<file path="config.mk">
export PLATFORM = asap7
export DESIGN_NAME = div_iter
export DESIGN_NICKNAME = d
export VERILOG_FILES = /design/src/rtl/div_pkg.sv /design/src/rtl/div_opprep.sv /design/src/rtl/div_iter.sv
export SDC_FILE = /design/constraint.sdc
export NUM_CORES = 1
export LEC_CHECK = 0
export ABC_CLOCK_PERIOD_IN_PS = 590
export BUFFER_PORTS_ARGS = -buffer_cell BUFx2_ASAP7_75t_R
export CAP_MARGIN = 40
export CORE_AREA = 1 1 27.7 27.9
export CORNER = BC
export CTS_BUF_LIST = BUFx4_ASAP7_75t_R BUFx8_ASAP7_75t_R BUFx16f_ASAP7_75t_R
export DETAILED_ROUTE_END_ITERATION = 6
export DIE_AREA = 0 0 28.7 28.9
export HOLD_SLACK_MARGIN = 3.0
export PLACE_DENSITY_LB_ADDON = 0.1
export SYNTH_ARGS = -nofsm -noshare
export SYNTH_HDL_FRONTEND = slang
export SYNTH_SLANG_ARGS = --single-unit
</file>
<file path="constraint.sdc">
# times in ps, capacitances in fF
create_clock -name clk -period 590 [get_ports clk]
set_input_delay 118 -clock clk [delete_from_list [all_inputs] [get_ports clk]]
set_output_delay 118 -clock clk [all_outputs]
set_load 5 [all_outputs]
</file>
<file path="src/rtl/div_pkg.sv">
// Shared types and constants for the iterative radix-2 divider.
package div_pkg;

    typedef enum logic [1:0] {
        IDLE = 2'd0,
        CALC = 2'd1,
        DONE = 2'd2
    } div_state_e;

    localparam int XLEN       = 64;
    localparam int WORD_W     = 32;
    localparam int DIV_ITER_X = 64;
    localparam int DIV_ITER_W = 32;

    // RISC-V defines x/0 as a quotient of all ones.
    localparam logic [XLEN-1:0] DIV0_Q = '1;

endpackage

</file>
<file path="src/rtl/div_opprep.sv">
// Operand conditioning for div_iter: word/sign extension, magnitudes,
// divide-by-zero and signed-overflow detection and the optional
// early-exit compare (enabled by DIV_EARLY_EXIT_EN).
module div_opprep
    import div_pkg::*;
#(
    parameter int XLEN = div_pkg::XLEN
) (
    input  logic            i_signed,
    input  logic            i_word,
    input  logic [XLEN-1:0] i_a,
    input  logic [XLEN-1:0] i_b,
    output logic [XLEN-1:0] o_a_mag,
    output logic [XLEN-1:0] o_b_mag,
    output logic            o_a_neg,
    output logic            o_b_neg,
    output logic            o_div0,
    output logic            o_ovf,
    output logic            o_early
);

    logic [XLEN-1:0] w_a;
    logic [XLEN-1:0] w_b;
    logic [XLEN-1:0] w_min;

    // Word ops keep the low half, extended according to signedness.
    always_comb begin
        w_a = i_a;
        w_b = i_b;
        if (i_word) begin
            w_a = {{(XLEN-WORD_W){i_signed & i_a[WORD_W-1]}}, i_a[WORD_W-1:0]};
            w_b = {{(XLEN-WORD_W){i_signed & i_b[WORD_W-1]}}, i_b[WORD_W-1:0]};
        end
    end

    assign o_a_neg = i_signed & w_a[XLEN-1];
    assign o_b_neg = i_signed & w_b[XLEN-1];
    assign o_a_mag = o_a_neg ? -w_a : w_a;
    assign o_b_mag = o_b_neg ? -w_b : w_b;

    // Most negative value at the operating width, already sign-extended.
    assign w_min  = i_word ? {{(XLEN-WORD_W+1){1'b1}}, {(WORD_W-1){1'b0}}}
                           : {1'b1, {(XLEN-1){1'b0}}};
    assign o_div0 = (w_b == '0);
    assign o_ovf  = i_signed & (w_a == w_min) & (w_b == '1);

`ifdef DIV_EARLY_EXIT_EN
    assign o_early = ~o_div0 & (o_a_mag < o_b_mag);
`else
    assign o_early = 1'b0;
`endif

endmodule

</file>
<file path="src/rtl/div_iter.sv">
// Iterative restoring radix-2 divider for RV64M div/rem (XLEN and word forms).
// Holds the request while valid_i stays high; dropping valid_i mid-calc aborts.
// Optional DIV_EARLY_EXIT_EN finishes |a| < |b| at accept time.
module div_iter
    import div_pkg::*;
#(
    parameter int XLEN  = div_pkg::XLEN,
    parameter int CNT_W = 7
) (
    input  logic            clk,
    input  logic            rst,
    input  logic            signed_i,
    input  logic            word_i,
    input  logic            valid_i,
    input  logic [XLEN-1:0] a_i,
    input  logic [XLEN-1:0] b_i,
    output logic            data_ok_o,
    output logic [XLEN-1:0] quot_o,
    output logic [XLEN-1:0] rem_o
);

    div_state_e       r_state, w_state_nxt;
    logic [CNT_W-1:0] r_cnt;
    logic [XLEN-1:0]  r_q, r_r, r_b, r_quot, r_rem;
    logic             r_word, r_q_neg, r_r_neg, r_ok;

    logic [XLEN-1:0]  w_a_mag, w_b_mag, w_q_s, w_r_s, w_q_fin, w_r_fin;
    logic             w_a_neg, w_b_neg, w_div0, w_ovf, w_early, w_ge;
    logic [XLEN:0]    w_rem_sh, w_diff;

    div_opprep #(.XLEN(XLEN)) u_opprep (
        .i_signed (signed_i),
        .i_word   (word_i),
        .i_a      (a_i),
        .i_b      (b_i),
        .o_a_mag  (w_a_mag),
        .o_b_mag  (w_b_mag),
        .o_a_neg  (w_a_neg),
        .o_b_neg  (w_b_neg),
        .o_div0   (w_div0),
        .o_ovf    (w_ovf),
        .o_early  (w_early)
    );

    // One restoring step: shift in the next dividend bit, try subtracting.
    assign w_rem_sh = {r_r, r_q[XLEN-1]};
    assign w_diff   = w_rem_sh - {1'b0, r_b};
    assign w_ge     = ~w_diff[XLEN];

    // Sign fix-up, then word results are sign-extended from bit 31.
    assign w_q_s   = r_q_neg ? -r_q : r_q;
    assign w_r_s   = r_r_neg ? -r_r : r_r;
    assign w_q_fin = r_word ? {{(XLEN-WORD_W){w_q_s[WORD_W-1]}}, w_q_s[WORD_W-1:0]} : w_q_s;
    assign w_r_fin = r_word ? {{(XLEN-WORD_W){w_r_s[WORD_W-1]}}, w_r_s[WORD_W-1:0]} : w_r_s;

    // State register.
    always_ff @(posedge clk) begin
        if (rst) r_state <= IDLE;
        else     r_state <= w_state_nxt;
    end

    // Next-state logic: specials skip CALC, valid_i low in CALC aborts.
    always_comb begin
        w_state_nxt = r_state;
        unique case (r_state)
            IDLE:    if (valid_i) w_state_nxt = (w_div0 | w_ovf | w_early) ? DONE : CALC;
            CALC:    if (!valid_i)                 w_state_nxt = IDLE;
                     else if (r_cnt == CNT_W'(1))  w_state_nxt = DONE;
            DONE:    w_state_nxt = IDLE;
            default: w_state_nxt = IDLE;
        endcase
    end

    // Datapath: load at accept, iterate in CALC, publish results from DONE.
    always_ff @(posedge clk) begin
        if (rst) begin
            r_cnt   <= '0;
            r_q     <= '0;
            r_r     <= '0;
            r_b     <= '0;
            r_word  <= 1'b0;
            r_q_neg <= 1'b0;
            r_r_neg <= 1'b0;
            r_ok    <= 1'b0;
            r_quot  <= '0;
            r_rem   <= '0;
        end else begin
            r_ok <= 1'b0;
            unique case (r_state)
                IDLE: if (valid_i) begin
                    r_word  <= word_i;
                    r_b     <= w_b_mag;
                    r_q_neg <= w_a_neg ^ w_b_neg;
                    r_r_neg <= w_a_neg;
                    r_cnt   <= word_i ? CNT_W'(DIV_ITER_W) : CNT_W'(XLEN);
                    // Word dividends are parked in the top half so the
                    // MSB-first shift starts at bit 31.
                    r_q     <= word_i ? (w_a_mag << WORD_W) : w_a_mag;
                    r_r     <= '0;
                    if (w_div0) begin
                        r_q     <= DIV0_Q;
                        r_q_neg <= 1'b0;
                        r_r     <= w_a_mag;
                    end else if (w_ovf) begin
                        // Both operands negative, so the unnegated magnitude
                        // reproduces the most negative dividend.
                        r_q <= w_a_mag;
                        r_r <= '0;
                    end else if (w_early) begin
                        r_q <= '0;
                        r_r <= w_a_mag;
                    end
                end
                CALC: if (valid_i) begin
                    r_cnt <= r_cnt - 1'b1;
                    r_q   <= {r_q[XLEN-2:0], w_ge};
                    r_r   <= w_ge ? w_diff[XLEN-1:0] : w_rem_sh[XLEN-1:0];
                end
                DONE: begin
                    r_ok   <= 1'b1;
                    r_quot <= w_q_fin;
                    r_rem  <= w_r_fin;
                end
                default: ;
            endcase
        end
    end

    assign data_ok_o = r_ok;
    assign quot_o    = r_quot;
    assign rem_o     = r_rem;

endmodule

</file>
-- Word-level counts from Yosys, hierarchy flattened
Index checks and enable logic that the tools add are counted.
- output and inout bits: 129
- bits in registers: 333
- bitwise gates (word level): 9
- add/subtract/negate cells: 6
- reductions and logical operators: 6
- mux-type cells: 31
- equal/unequal tests: 8
- operators by type and width (kind ; count):
    two-way mux 64 bit ; 17
    negator 64 bit ; 4
    case mux 64 bit (2 select lines) ; 2
    subtractor 65 x 64 -> 65 bit ; 1
    equality test 64 bit ; 1
    equality test 64 bit (second input constant) ; 1
    zero test 64 bit ; 1
    two-way mux 63 bit ; 1
    two-way mux 7 bit ; 3
    case mux 7 bit (2 select lines) ; 1
    two-way mux 2 bit ; 4
    equality test 7 x 1 -> 1 bit (second input constant) ; 1
    subtractor 7 x 1 -> 7 bit (second input constant) ; 1
    AND 1 bit ; 6
    inequality test 2 bit (second input constant) ; 2
    case mux 2 bit (2 select lines) ; 1
    AND reduction 2 bit ; 2
    inequality test 3 bit (second input constant) ; 1
    AND reduction 3 bit ; 1
    equality test 2 x 1 -> 1 bit (second input constant) ; 1
    equality test 2 bit (second input constant) ; 1
    zero test 2 bit ; 1
    two-way mux 1 bit ; 2
    nonzero test 2 bit ; 1
    other kinds (3) ; 3

-- Depth between registers and ports, before layout
Gate-level depths: netlist (run 1).
- word-level depth: 9
- gate-level depth with buffers: 15

-- By module
From an unflattened synthesis (run 1), not the netlist that was laid out.
- cells, all modules: 3759
- area, all modules: 438.916 sq um
- modules (own cells, without submodules) (module ; cells an instance ; instances ; sequential area each (sq um) ; area each (sq um)):
    div_iter ; 3088 ; 1 ; 97.103 ; 366.643
    div_opprep ; 671 ; 1 ; 0.000 ; 72.273

-- Least setup slack after synthesis (run 1)
OpenSTA, ideal clock, no wires.
- path type: input port to flip-flop
- from: input port b_i[3]
- to: register r_q[45]
- path slack: 120.4 ps
- required time: 574.8 ps
- stages: 12
- arrival time: 454.4 ps
- library setup time: 15.2 ps
- cells stage by stage: OR5x1 -> OR5x1 -> OR5x1 -> BUFx3 -> OR2x2 -> OR4x2 -> OR4x1 -> AND2x2 -> BUFx3 -> OA211x2 -> AOI21x1 -> OA211x2
- cells in the longest elaborated chain, start to end: 7
- RTL lines (element ; line ; source):
    start: declaration ; div_iter.sv:16 ; input logic [XLEN-1:0] b_i,
    two-way mux 64 bit * ; div_opprep.sv:30 ; if (i_word) begin
    equality test 64 bit ; div_opprep.sv:45 ; assign o_ovf = i_signed & (w_a == w_min) & (w_b == '1);
    AND 1 bit ; div_opprep.sv:45 ;
    two-way mux 64 bit ; div_iter.sv:104 ; end else if (w_ovf) begin
    two-way mux 64 bit * ; div_iter.sv:100 ; if (w_div0) begin
    two-way mux 64 bit * ; div_iter.sv:90 ; IDLE: if (valid_i) begin
    case mux 64 bit (2 select lines) * ; div_iter.sv:89 ; unique case (r_state)
    end signal: assignment ; div_iter.sv:98 ; r_q <= word_i ? (w_a_mag << WORD_W) : w_a_mag;
    end signal: assignment ; div_iter.sv:107 ; r_q <= w_a_mag;
    end signal: assignment ; div_iter.sv:116 ; r_q <= {r_q[XLEN-2:0], w_ge};
    end: declaration ; div_iter.sv:24 ; logic [XLEN-1:0] r_q, r_r, r_b, r_quot, r_rem;
Every way passes the cells marked *; elsewhere a longest branch is shown, timed or not. The select of a mux whose other input is x is not followed.
A chain may end at the register's enable or synchronous reset.

-- Worst setup path in the final report (run 1)
- from: input port b_i[3]
- to: register r_q[1]
Same word-level chain as after synthesis.

==> results of run 1 <==
[placed cells by master (no fill, tap or decap), types with 11 or more instances in the layout]
cell type	count
AND2x2	247
AND3x1	123
AND4x1	93
AND5x1	26
AO21x1	375
AO221x1	147
AO22x1	16
AO32x1	12
AOI211x1	45
AOI21x1	30
AOI221x1	16
BUFx16f	23
BUFx2	260
BUFx3	25
DFFHQNx1	330
INVx1	354
MAJx2	33
NAND2x1	165
NOR2x1	76
OA211x2	197
OA21x2	228
OA22x2	31
OA31x2	15
OAI21x1	58
OR2x2	92
OR3x1	130
OR4x1	58
OR5x1	11
XNOR2x2	252
XOR2x2	94
[per-stage QoR]
stage / hold slack [ps] / util (%)
CTS: 41.1 / 62.2
global placement: 40.3 / 61.0
detailed placement: 40.5 / 61.0
finish: 40.9 / 62.3
global route: 41.6 / 62.3
floorplan: 39.0 / -
[state kept, by name (all words and copies together) (netlist names)]
register	count
r_cnt	7
data_ok_o	1
r_q	64
quot_o	64
r_q_neg	1
rem_o	64
r_r	64
r_r_neg	1
r_state	2
r_b	64
r_word	1
[how the worst min path moves through the flow]
stage          slack, ps                    start                      end
2_1_floorplan         39  quot_o[61]$_SDFFE_PP0P_  quot_o[61]$_SDFFE_PP0P_
5_1_grt               42   rem_o[57]$_SDFFE_PP0P_   rem_o[57]$_SDFFE_PP0P_
3_3_place_gp          40  quot_o[61]$_SDFFE_PP0P_  quot_o[61]$_SDFFE_PP0P_
6_report              41   rem_o[57]$_SDFFE_PP0P_   rem_o[57]$_SDFFE_PP0P_
4_1_cts               41   rem_o[57]$_SDFFE_PP0P_   rem_o[57]$_SDFFE_PP0P_
3_5_place_dp          40   rem_o[57]$_SDFFE_PP0P_   rem_o[57]$_SDFFE_PP0P_
[area by class of cell]
type | instances | area share (%)
repair buffers | 296 | 5.25
multi-input cells | 2604 | 65.8
inverters | 356 | 3.52
well taps | 248 | 1.63
flip-flops and latches | 333 | 21.9
clock buffers | 26 | 1.65
clock inverters | 9 | 0.224
[power by group through the flow]
| stage | Combinational (mW) | Sequential, mW | Clock, mW |
|---|---|---|---|
| floorplan | 1.32 | 1.02 | 0 |
| finish | 1.49 | 1.04 | 0.691 |
| global placement | 1.45 | 1.06 | 0 |
| CTS | 1.47 | 1.04 | 0.690 |
| detailed placement | 1.47 | 1.06 | 0 |
| global route | 1.53 | 1.04 | 0.715 |
[layer usage]
metal	vias up	share of wire, %	GRT usage, %
M7	-	0	0
M6	0	0	0
M5	0	3.4	3.25
M4	320	13	4.41
M3	2826	47	31.6
M2	18800	36	37.4
M1	12800	-	-
[logic make-up (layout without fill, tap and decap cells)]
logic type | count (synthesis) | count (layout) | share of synthesized area (%)
AO/OA/AOI/OAI | 1193 | 1193 | 32.4
XOR/XNOR | 346 | 346 | 13.1
buffers and inverters | 622 | 687 | 8.32
flip-flops | 333 | 333 | 22.9
AND/OR/NAND/NOR | 1031 | 1031 | 22.2
adder cells (fa/ha/maj) | 34 | 34 | 1.07
==> impl_metrics.json, run 1 <==
{
  "status": "finished, final reports clean",
  "setup_violations": 0,
  "grt_pass1_vias": 30000,
  "finalPower_mw": 3.22,
  "ant_nets": 0,
  "min_period_ps": 464,
  "yosysMostFrequentCell": "AO21x1",
  "hold_buffers": 0,
  "worstPathRequired_ps": 650,
  "path_cells": "BUFx2 > OR5x1 > OR5x1 > OR5x1 > OR2x2 > OR4x2 > OR4x1 > OR2x6 > AND2x4 > AO221x1 > INVx1",
  "final_max_slew_viol_count": 0,
  "wl_m2_um": 4120,
  "syn2layout_area_growth_pct": 4.59,
  "placed_area_sq_um": 434,
  "max_freq_mhz": 2150,
  "placementRows": 99,
  "drt-total-wl_um": 11400,
  "io_pins": 262,
  "yosys-top-cells-area": "DFFHQNx1, XNOR2x2, AO21x1, OA21x2, OA211x2",
  "cts.sinks": 333,
  "synth-seq-cells": 333,
  "crit_path_top_delay_cell": "OR5x1",
  "endpoint": "r_q[1]$_SDFFE_PP0P_",
  "tightest_slew_ps": 243,
  "cp.depth": 11,
  "r2r_end": "r_r[8]$_SDFFE_PP0P_",
  "fin_crit_sh_pct": 78.7,
  "seq_area_sq_um": 97.1,
  "globalRouteTotalUtil_pct": 15.7,
  "timing.rr.start": "r_r[31]$_SDFFE_PP0P_",
  "maxSlewHeadroom_pct": 24.0,
  "yosys-top-cells-count": "AO21x1, INVx1, DFFHQNx1, BUFx2, XNOR2x2",
  "drc": 0,
  "async_reset_ff_share_pct": 0,
  "fin_worst_skew_ps": 9.50,
  "r2r_cells": 12,
  "numPortBuffers": 261,
  "hold_depth": 1,
  "dieArea_sq_um": 829,
  "drive_gt1_share_pct": 42.7,
  "netlist_area_sq_um": 424,
  "slowest_delay_ps": 45,
  "cts_resized": 0,
  "ys_seq_area_share_pct": 22.9,
  "critPathBufInv": 2,
  "intPower_mw": 2.06,
  "hold_violations": 0,
  "worst_setup_path_start_kind": "input pin",
  "htree_levels": 1,
  "core_area_sq_um": 712,
  "arrival_ps": 524,
  "pwr-share-seq_pct": 32.2,
  "dp_hpwl_um": 8880,
  "vias": 34700,
  "start_util_pct": 59.5,
  "p_leak_nw": 304,
  "antennaDiodeCount": 0,
  "vias_per_cell": 8.97,
  "stdcell_area_sq_um": 443,
  "synth_nets": 3693,
  "grt_overflow": 0,
  "dpl.cell_count": 3835,
  "cts_root_buf": "BUFx8",
  "cts_buffers": 20,
  "fill_cells": 3856,
  "drt_first_pass_iters": 4,
  "avgSynthCellArea_sq_um": 0.119,
  "drt_iter0_drc": 1185,
  "power_density_nw_per_um2": 7260,
  "pwr-share-comb_pct": 46.3,
  "cp_top_family": "simple AND/OR/NAND/NOR gates",
  "cts_tree": "built",
  "critPathCaptureType": "flip-flop",
  "synth_top_area_share_pct": 22.9,
  "path_common_cell": "OR5x1",
  "synth.distinct_cells": 43,
  "die_height_um": 28.9,
  "cp-startpoint": "b_i[3]",
  "synth_warnings": 1,
  "die_x_um": 28.7,
  "sw_frac_of_total_pct": 35.9,
  "maxCapViolCount": 0,
  "p_clk_share_pct": 21.5,
  "grt_max_degree": 115,
  "synth_top_area_cell": "DFFHQNx1",
  "finalNetCount": 3745,
  "wl_m4_um": 1500,
  "path_class": "in -> reg",
  "p_switching_mw": 1.15,
  "place_congestion": 0.680,
  "place_ws_ps": 63.0,
  "fin_tns_setup_ps": 0,
  "cp_max_fo": 53,
  "multi_input_area_sq_um": 292,
  "fin_cells": 3872,
  "reg2reg_slack_ps": 170,
  "hold_path.class": "reg -> reg",
  "synthFlopType": "DFFHQNx1",
  "postCtsSetupRepairBufs": 0,
  "wl_m3_um": 5390,
  "synthCells": 3559,
  "rsz0062_at_grt": "no",
  "drt-wirelength-per-cell_um": 2.94,
  "grt_pass1_wl_um": 16800,
  "path_clk_slew_ps": 13,
  "ir_drop_v": 0.00448,
  "clock_latency_ps": 75,
  "clockBufferDepth": 3,
  "worst_slack_ps": 126
}
(Power assumes the default switching activity.)
==> run 2: changes to the inputs <==
--- a/config.mk
+++ b/config.mk
@@ -5,14 +5,15 @@
 export SDC_FILE = /design/constraint.sdc
 export NUM_CORES = 1
 export LEC_CHECK = 0
-export ABC_CLOCK_PERIOD_IN_PS = 590
+export ABC_AREA = 1
+export ABC_CLOCK_PERIOD_IN_PS = 430
 export BUFFER_PORTS_ARGS = -buffer_cell BUFx2_ASAP7_75t_R
 export CAP_MARGIN = 40
-export CORE_AREA = 1 1 27.7 27.9
+export CORE_AREA = 1 1 30.4 30.6
 export CORNER = BC
 export CTS_BUF_LIST = BUFx4_ASAP7_75t_R BUFx8_ASAP7_75t_R BUFx16f_ASAP7_75t_R
 export DETAILED_ROUTE_END_ITERATION = 6
-export DIE_AREA = 0 0 28.7 28.9
+export DIE_AREA = 0 0 31.4 31.6
 export HOLD_SLACK_MARGIN = 3.0
 export PLACE_DENSITY_LB_ADDON = 0.1
 export SYNTH_ARGS = -nofsm -noshare
==> constraint.sdc (replaced) <==
# times in ps, capacitances in fF
create_clock -name clk -period 430 [get_ports clk]
set_input_delay 86 -clock clk [delete_from_list [all_inputs] [get_ports clk]]
set_output_delay 86 -clock clk [all_outputs]
set_load 5 [all_outputs]
==> run 2 against run 1 <==
Compared with the run above: routed wire length up 31%; register-to-register slack worse by 130 ps; sequential share of layout area down 3.8 points; core utilization down 0.052 points; cell area up 21%; synthesized cell count up 33%; die area up 20%; sequential power up 36%; worst setup slack worse by 86 ps; critical endpoint is now r_r[27]$_SDFFE_PP0P_; largest cell class unchanged.
==> impl_metrics.json, run 2 <==
{
  "drive_gt1_share_pct": 24.4,
  "ys_seq_area_share_pct": 18.9,
  "grt_max_degree": 78,
  "yosys-top-cells-area": "DFFHQNx1, AOI21x1, NAND2x1, NOR2x1, OAI21x1",
  "fin_worst_skew_ps": 11.4,
  "path_class": "reg -> reg",
  "mostFrequentLayoutCells": "INVx1, AOI21x1, NAND2x1",
  "maxCapViolCount": 0,
  "mostFrequentLayoutCell": "INVx1",
  "synth_top_area_cell": "DFFHQNx1",
  "maxSlewHeadroom_pct": 17.2,
  "critPathBufInv": 3,
  "dp_hpwl_um": 12400,
  "grt_pass1_vias": 35800,
  "drt-total-wl_um": 14900,
  "synth_nets": 4855,
  "drc": 0,
  "vias": 41300,
  "io_pins": 262,
  "wl_m3_um": 6670,
  "ant_nets": 0,
  "hold_buffers": 0,
  "postCtsSetupRepairBufs": 0,
  "hold_depth": 3,
  "drt_iter0_drc": 778,
  "die_x_um": 31.4,
  "path_cells": "INVx1 > NOR2x1 > FAx1 > INVx1 > NOR2x1 > OAI21x1 > OAI21x1 > NAND2x1 > AOI21x1 > OAI21x1 > NAND3x2 > NAND2x2 > BUFx6f > AOI21x1 > NAND2x1 > AOI21x1",
  "finalNetCount": 4954,
  "cp_top_family": "simple AND/OR/NAND/NOR gates",
  "status": "finished, final reports clean",
  "max_freq_mhz": 2560,
  "synth_top_area_share_pct": 18.9,
  "clock_latency_ps": 77,
  "slowest_delay_ps": 49,
  "arrival_ps": 454,
  "r2r_cells": 16,
  "cts_resized": 0,
  "critPathCaptureType": "flip-flop",
  "path_clk_slew_ps": 15,
  "top_layer": "M6",
  "globalRouteTotalUtil_pct": 17.5,
  "fill_cells": 5246,
  "clockBufferDepth": 3,
  "vias_per_cell": 8.09,
  "final_max_slew_viol_count": 0,
  "antennaDiodeCount": 0,
  "core_area_sq_um": 863,
  "die_height_um": 31.6,
  "cts_tree": "built",
  "yosys-top-cells-count": "INVx1, AOI21x1, NAND2x1, NOR2x1, AO21x1",
  "cts_buffers": 21,
  "cp_max_fo": 18,
  "hold_violations": 0,
  "fin_crit_sh_pct": 90.8,
  "netlist_area_sq_um": 514,
  "place_congestion": 0.669,
  "synthFlopType": "DFFHQNx1",
  "synth_warnings": 1,
  "wl_m4_um": 2350,
  "rsz0062_at_grt": "no",
  "syn2layout_area_growth_pct": 4.51,
  "cp.depth": 16,
  "dieArea_sq_um": 992,
  "min_period_ps": 391,
  "wl_m2_um": 5540,
  "placementRows": 109,
  "tightest_slew_ps": 265,
  "htree_levels": 1,
  "grt_overflow": 0,
  "synth.distinct_cells": 43,
  "worst_setup_path_start_kind": "flip-flop",
  "power_density_nw_per_um2": 9460,
  "worstPathRequired_ps": 494,
  "async_reset_ff_share_pct": 0,
  "hold_path.class": "in -> reg",
  "setup_violations": 0,
  "drt_first_pass_iters": 4,
  "crit_path_top_delay_cell": "DFFHQNx1",
  "cts_root_buf": "BUFx8",
  "synthCells": 4721,
  "synth-seq-cells": 333,
  "finalPower_mw": 5.08,
  "fin_tns_setup_ps": 0,
  "drt-wirelength-per-cell_um": 2.91,
  "cts.sinks": 333,
  "numPortBuffers": 261,
  "grt_pass1_wl_um": 21500,
  "ir_drop_v": 0.00544,
  "start_util_pct": 59.5,
  "avgSynthCellArea_sq_um": 0.109,
  "p_leak_nw": 348,
  "yosysMostFrequentCell": "INVx1"
}
==> run 2: cell count changes after synthesis, sizes merged, moves of 124 or more <==
cell   delta
OR3     -124
XOR2    +124
NOR2    +407
OA211   -190
AO221   -147
OAI21   +256
AOI21   +548
XNOR2   -169
INV     +330
NAND2   +415
==> run 2: worst reg2reg max path, stage delays in order, from the launching register on <==
cell	delay, ps
DFFHQNx1	49
INVx1	34
NOR2x1	23
FAx1	35
INVx1	20
NOR2x1	12
OAI21x1	11
OAI21x1	19
NAND2x1	11
AOI21x1	11
OAI21x1	16
NAND3x2	21
NAND2x2	39
BUFx6f	37
AOI21x1	21
NAND2x1	12
AOI21x1	10
==> run 2: cell type report <==
cell class                 count  area, sq um  area share [%]
sequential                   333         97.1            18.1
inverter                     686         30.4            5.66
tap                          273         7.96            1.48
clock inverter                10         1.49           0.277
timing repair buffer         353         28.6            5.32
multi-input combinational   3425          364            67.8
clock buffer                  28         7.52            1.40
==> run 2: path summary, 6_finish.rpt <==
kind	slack [ps]	to	from
hold / removal	34	r_b[17]$_SDFFE_PP0P_	b_i[17]
hold reg to reg	46	rem_o[45]$_SDFFE_PP0P_	rem_o[45]$_SDFFE_PP0P_
setup / recovery	39	r_r[27]$_SDFFE_PP0P_	r_q[63]$_SDFFE_PP0P_
setup reg to reg	39	r_r[27]$_SDFFE_PP0P_	r_q[63]$_SDFFE_PP0P_
==> run 2: cell families after synthesis <==
| group | count (synthesis) | share of synthesized area, % |
|---|---|---|
| AOI/OAI and AO/OA | 1592 | 33.5 |
| DFF | 333 | 18.9 |
| xor gates and xnor gates | 301 | 9.41 |
| buffers and inverters | 963 | 10.3 |
| adders and majority gates | 1 | 0.0397 |
| and+or+nand+nor | 1531 | 27.9 |
==> run 2: metal layers <==
metal  GRT usage [%]  vias up
M6                 0        0
M5              2.22        4
M3              32.9     3152
M1                 -    15500
M7                 0        -
M4              7.84      280
M2              42.7    22400
==> run 2: through the flow <==
stage	hold slack (ps)	util (%)	cells	worst slack [ps]	area (sq um)
floorplan	44.1	-	4721	86.7	514
global placement	45.2	61.1	5069	30.8	528
detailed placement	45.2	61.2	5070	27.3	528
CTS	28.3	62.2	5108	50.5	537
global route	30.0	62.2	5108	29.4	537
finish	33.6	62.2	5108	39.4	537
==> run 2: where the power goes <==
group,leakage [nW],switching (mW),internal (mW)
registers,54.3,0.143,1.27
clock network,8.30,0.489,0.510
logic,285,1.62,1.05
==> run 3: changes to the inputs <==
--- a/config.mk
+++ b/config.mk
@@ -7,13 +7,14 @@
 export LEC_CHECK = 0
 export ABC_AREA = 1
 export ABC_CLOCK_PERIOD_IN_PS = 430
-export BUFFER_PORTS_ARGS = -buffer_cell BUFx2_ASAP7_75t_R
 export CAP_MARGIN = 40
-export CORE_AREA = 1 1 30.4 30.6
+export CORE_AREA = 1.5 1.5 30.9 31.1
 export CORNER = BC
 export CTS_BUF_LIST = BUFx4_ASAP7_75t_R BUFx8_ASAP7_75t_R BUFx16f_ASAP7_75t_R
 export DETAILED_ROUTE_END_ITERATION = 6
-export DIE_AREA = 0 0 31.4 31.6
+export DIE_AREA = 0 0 32.4 32.6
+export DONT_BUFFER_PORTS = 1
+export GPL_ROUTABILITY_DRIVEN = 1
 export HOLD_SLACK_MARGIN = 3.0
 export PLACE_DENSITY_LB_ADDON = 0.1
 export SYNTH_ARGS = -nofsm -noshare
==> run 3 against run 2 <==
Compared with the run above: sequential share of layout area grew 0.68 points; routed wire length shrank 0.28%; cell area shrank 3.6%; clock skew shrank 1.7 ps; critical endpoint is now r_r[3]$_SDFFE_PP0P_; largest cell class unchanged; largest power group unchanged.
==> impl_metrics.json, run 3 (same netlist as run 2, synthesis figures left out) <==
{
  "die_height_um": 32.6,
  "drt-wirelength-per-cell_um": 3.07,
  "grt_pass1_vias": 34300,
  "numPortBuffers": 0,
  "p_clk_share_pct": 21.0,
  "path_clk_slew_ps": 24,
  "slowest_delay_ps": 55,
  "htree_levels": 1,
  "mostFrequentLayoutCell": "INVx1",
  "power_density_nw_per_um2": 9810,
  "start_util_pct": 59.4,
  "syn2layout_area_growth_pct": 0.741,
  "ant_nets": 0,
  "tightest_slew_ps": 280,
  "cts.sinks": 333,
  "worst_setup_path_start_kind": "flip-flop",
  "clockBufferDepth": 3,
  "pwr-share-comb_pct": 51.1,
  "dpl.cell_count": 4795,
  "postCtsSetupRepairBufs": 0,
  "grt_max_degree": 201,
  "pwr-share-seq_pct": 27.9,
  "drt-total-wl_um": 14800,
  "fin_cells": 4835,
  "fin_crit_sh_pct": 95.8,
  "hold_violations": 0,
  "io_pins": 262,
  "maxCapViolCount": 0,
  "grt_pass1_wl_um": 21200,
  "crit_path_top_delay_cell": "DFFHQNx1",
  "p_switching_mw": 2.23,
  "ir_drop_v": 0.00428,
  "critPathBufInv": 3,
  "placed_area_sq_um": 507,
  "cts_buffers": 21,
  "globalRouteTotalUtil_pct": 16.3,
  "die_x_um": 32.4,
  "reg2reg_slack_ps": 18,
  "arrival_ps": 472,
  "antennaDiodeCount": 0,
  "hold_path.class": "in -> reg",
  "mostFrequentLayoutCells": "INVx1, AOI21x1, NAND2x1",
  "stdcell_area_sq_um": 518,
  "clock_latency_ps": 77,
  "wl_m3_um": 6480,
  "status": "finished, final reports clean",
  "cp_max_fo": 37,
  "critPathCaptureType": "flip-flop",
  "cp_top_family": "simple AND/OR/NAND/NOR gates",
  "vias_per_cell": 8.23,
  "fill_cells": 5238,
  "rsz0062_at_grt": "no",
  "drt_iter0_drc": 777,
  "hold_buffers": 0,
  "intPower_mw": 2.85,
  "fin_worst_skew_ps": 9.71,
  "wl_m2_um": 5640,
  "drc": 0,
  "finalNetCount": 4681,
  "final_max_slew_viol_count": 0,
  "wl_m4_um": 2260,
  "cts_tree": "built",
  "dp_hpwl_um": 12300,
  "maxSlewHeadroom_pct": 12.4,
  "cts_root_buf": "BUFx8",
  "fin_tns_setup_ps": 0,
  "path_cells": "INVx1 > NOR2x1 > FAx1 > INVx1 > NOR2x1 > OAI21x1 > OAI21x1 > NAND2x1 > AOI21x1 > OAI21x1 > NAND3x2 > NAND2x2 > BUFx6f > AOI21x1 > NAND2x1 > AOI21x1",
  "vias": 39800,
  "cts_resized": 0,
  "path_class": "reg -> reg",
  "p_leak_nw": 334,
  "max_freq_mhz": 2430,
  "setup_violations": 0,
  "finalPower_mw": 5.08,
  "core_area_sq_um": 865,
  "place_congestion": 0.662,
  "dieArea_sq_um": 1060,
  "min_period_ps": 412,
  "placementRows": 109,
  "drt_first_pass_iters": 5,
  "grt_overflow": 0,
  "drive_gt1_share_pct": 19.8,
  "final_core_util_pct": 59.9,
  "sw_frac_of_total_pct": 43.9,
  "worstPathRequired_ps": 490
}
## run 3: cell types whose count changed in the layout (fill, tap and decap cells not counted), sizes merged
cell  delta
BUF    -272
INV      -1
## run 3: stage by stage
step	setup WS (ps)	hold slack [ps]
finish	18.2	14.2
global route	5.93	9.27
CTS	40.0	9.71
detailed placement	32.9	45.3
global placement	36.6	45.2
floorplan	86.7	44.1
## run 3: per-layer routing
metal  global-route usage (%)  share of wire (%)  up-vias
M3                       29.7                 44     2797
M6                          0                  0        0
M4                       7.43                 15      282
M7                          0                  0        -
M1                          -                  -    14900
M5                       2.96                3.1        0
M2                       39.8                 38    21800
## run 3: path summary, 6_finish.rpt
path              cells past startpoint                endpoint              startpoint
hold / removal                        2     r_q[0]$_SDFFE_PP0P_                  a_i[0]
setup reg to reg                     16     r_r[3]$_SDFFE_PP0P_    r_q[63]$_SDFFE_PP0P_
hold reg to reg                       2  rem_o[47]$_SDFFE_PP0P_  rem_o[47]$_SDFFE_PP0P_
setup / recovery                     16     r_r[3]$_SDFFE_PP0P_    r_q[63]$_SDFFE_PP0P_
## run 3: area by class of cell
cell class                 instances  area (sq um)  share of cell area (%)
multi-input combinational       3425           364                    70.3
sequential                       333          97.1                    18.8
inverter                         686          30.4                    5.87
timing repair buffer              80          8.40                    1.62
clock buffer                      29          8.35                    1.61
tap                              273          7.96                    1.54
clock inverter                     9          1.44                   0.279
## run 3: power by group through the flow
stage | registers [mW] | logic [mW] | clock network (mW)
6_report | 1.42 | 2.60 | 1.07
5_1_grt | 1.42 | 2.67 | 1.10
4_1_cts | 1.42 | 2.56 | 1.06
3_5_place_dp | 1.45 | 2.55 | 0
3_3_place_gp | 1.45 | 2.54 | 0
2_1_floorplan | 1.37 | 2.35 | 0
## run 3: worst reg2reg max path: stages, from the launching register on
cell      delay, ps
DFFHQNx1         55
INVx1            35
NOR2x1           23
FAx1             36
INVx1            20
NOR2x1           14
OAI21x1          12
OAI21x1          20
NAND2x1          11
AOI21x1          11
OAI21x1          16
NAND3x2          21
NAND2x2          30
BUFx6f           32
AOI21x1          42
NAND2x1          10
AOI21x1           9
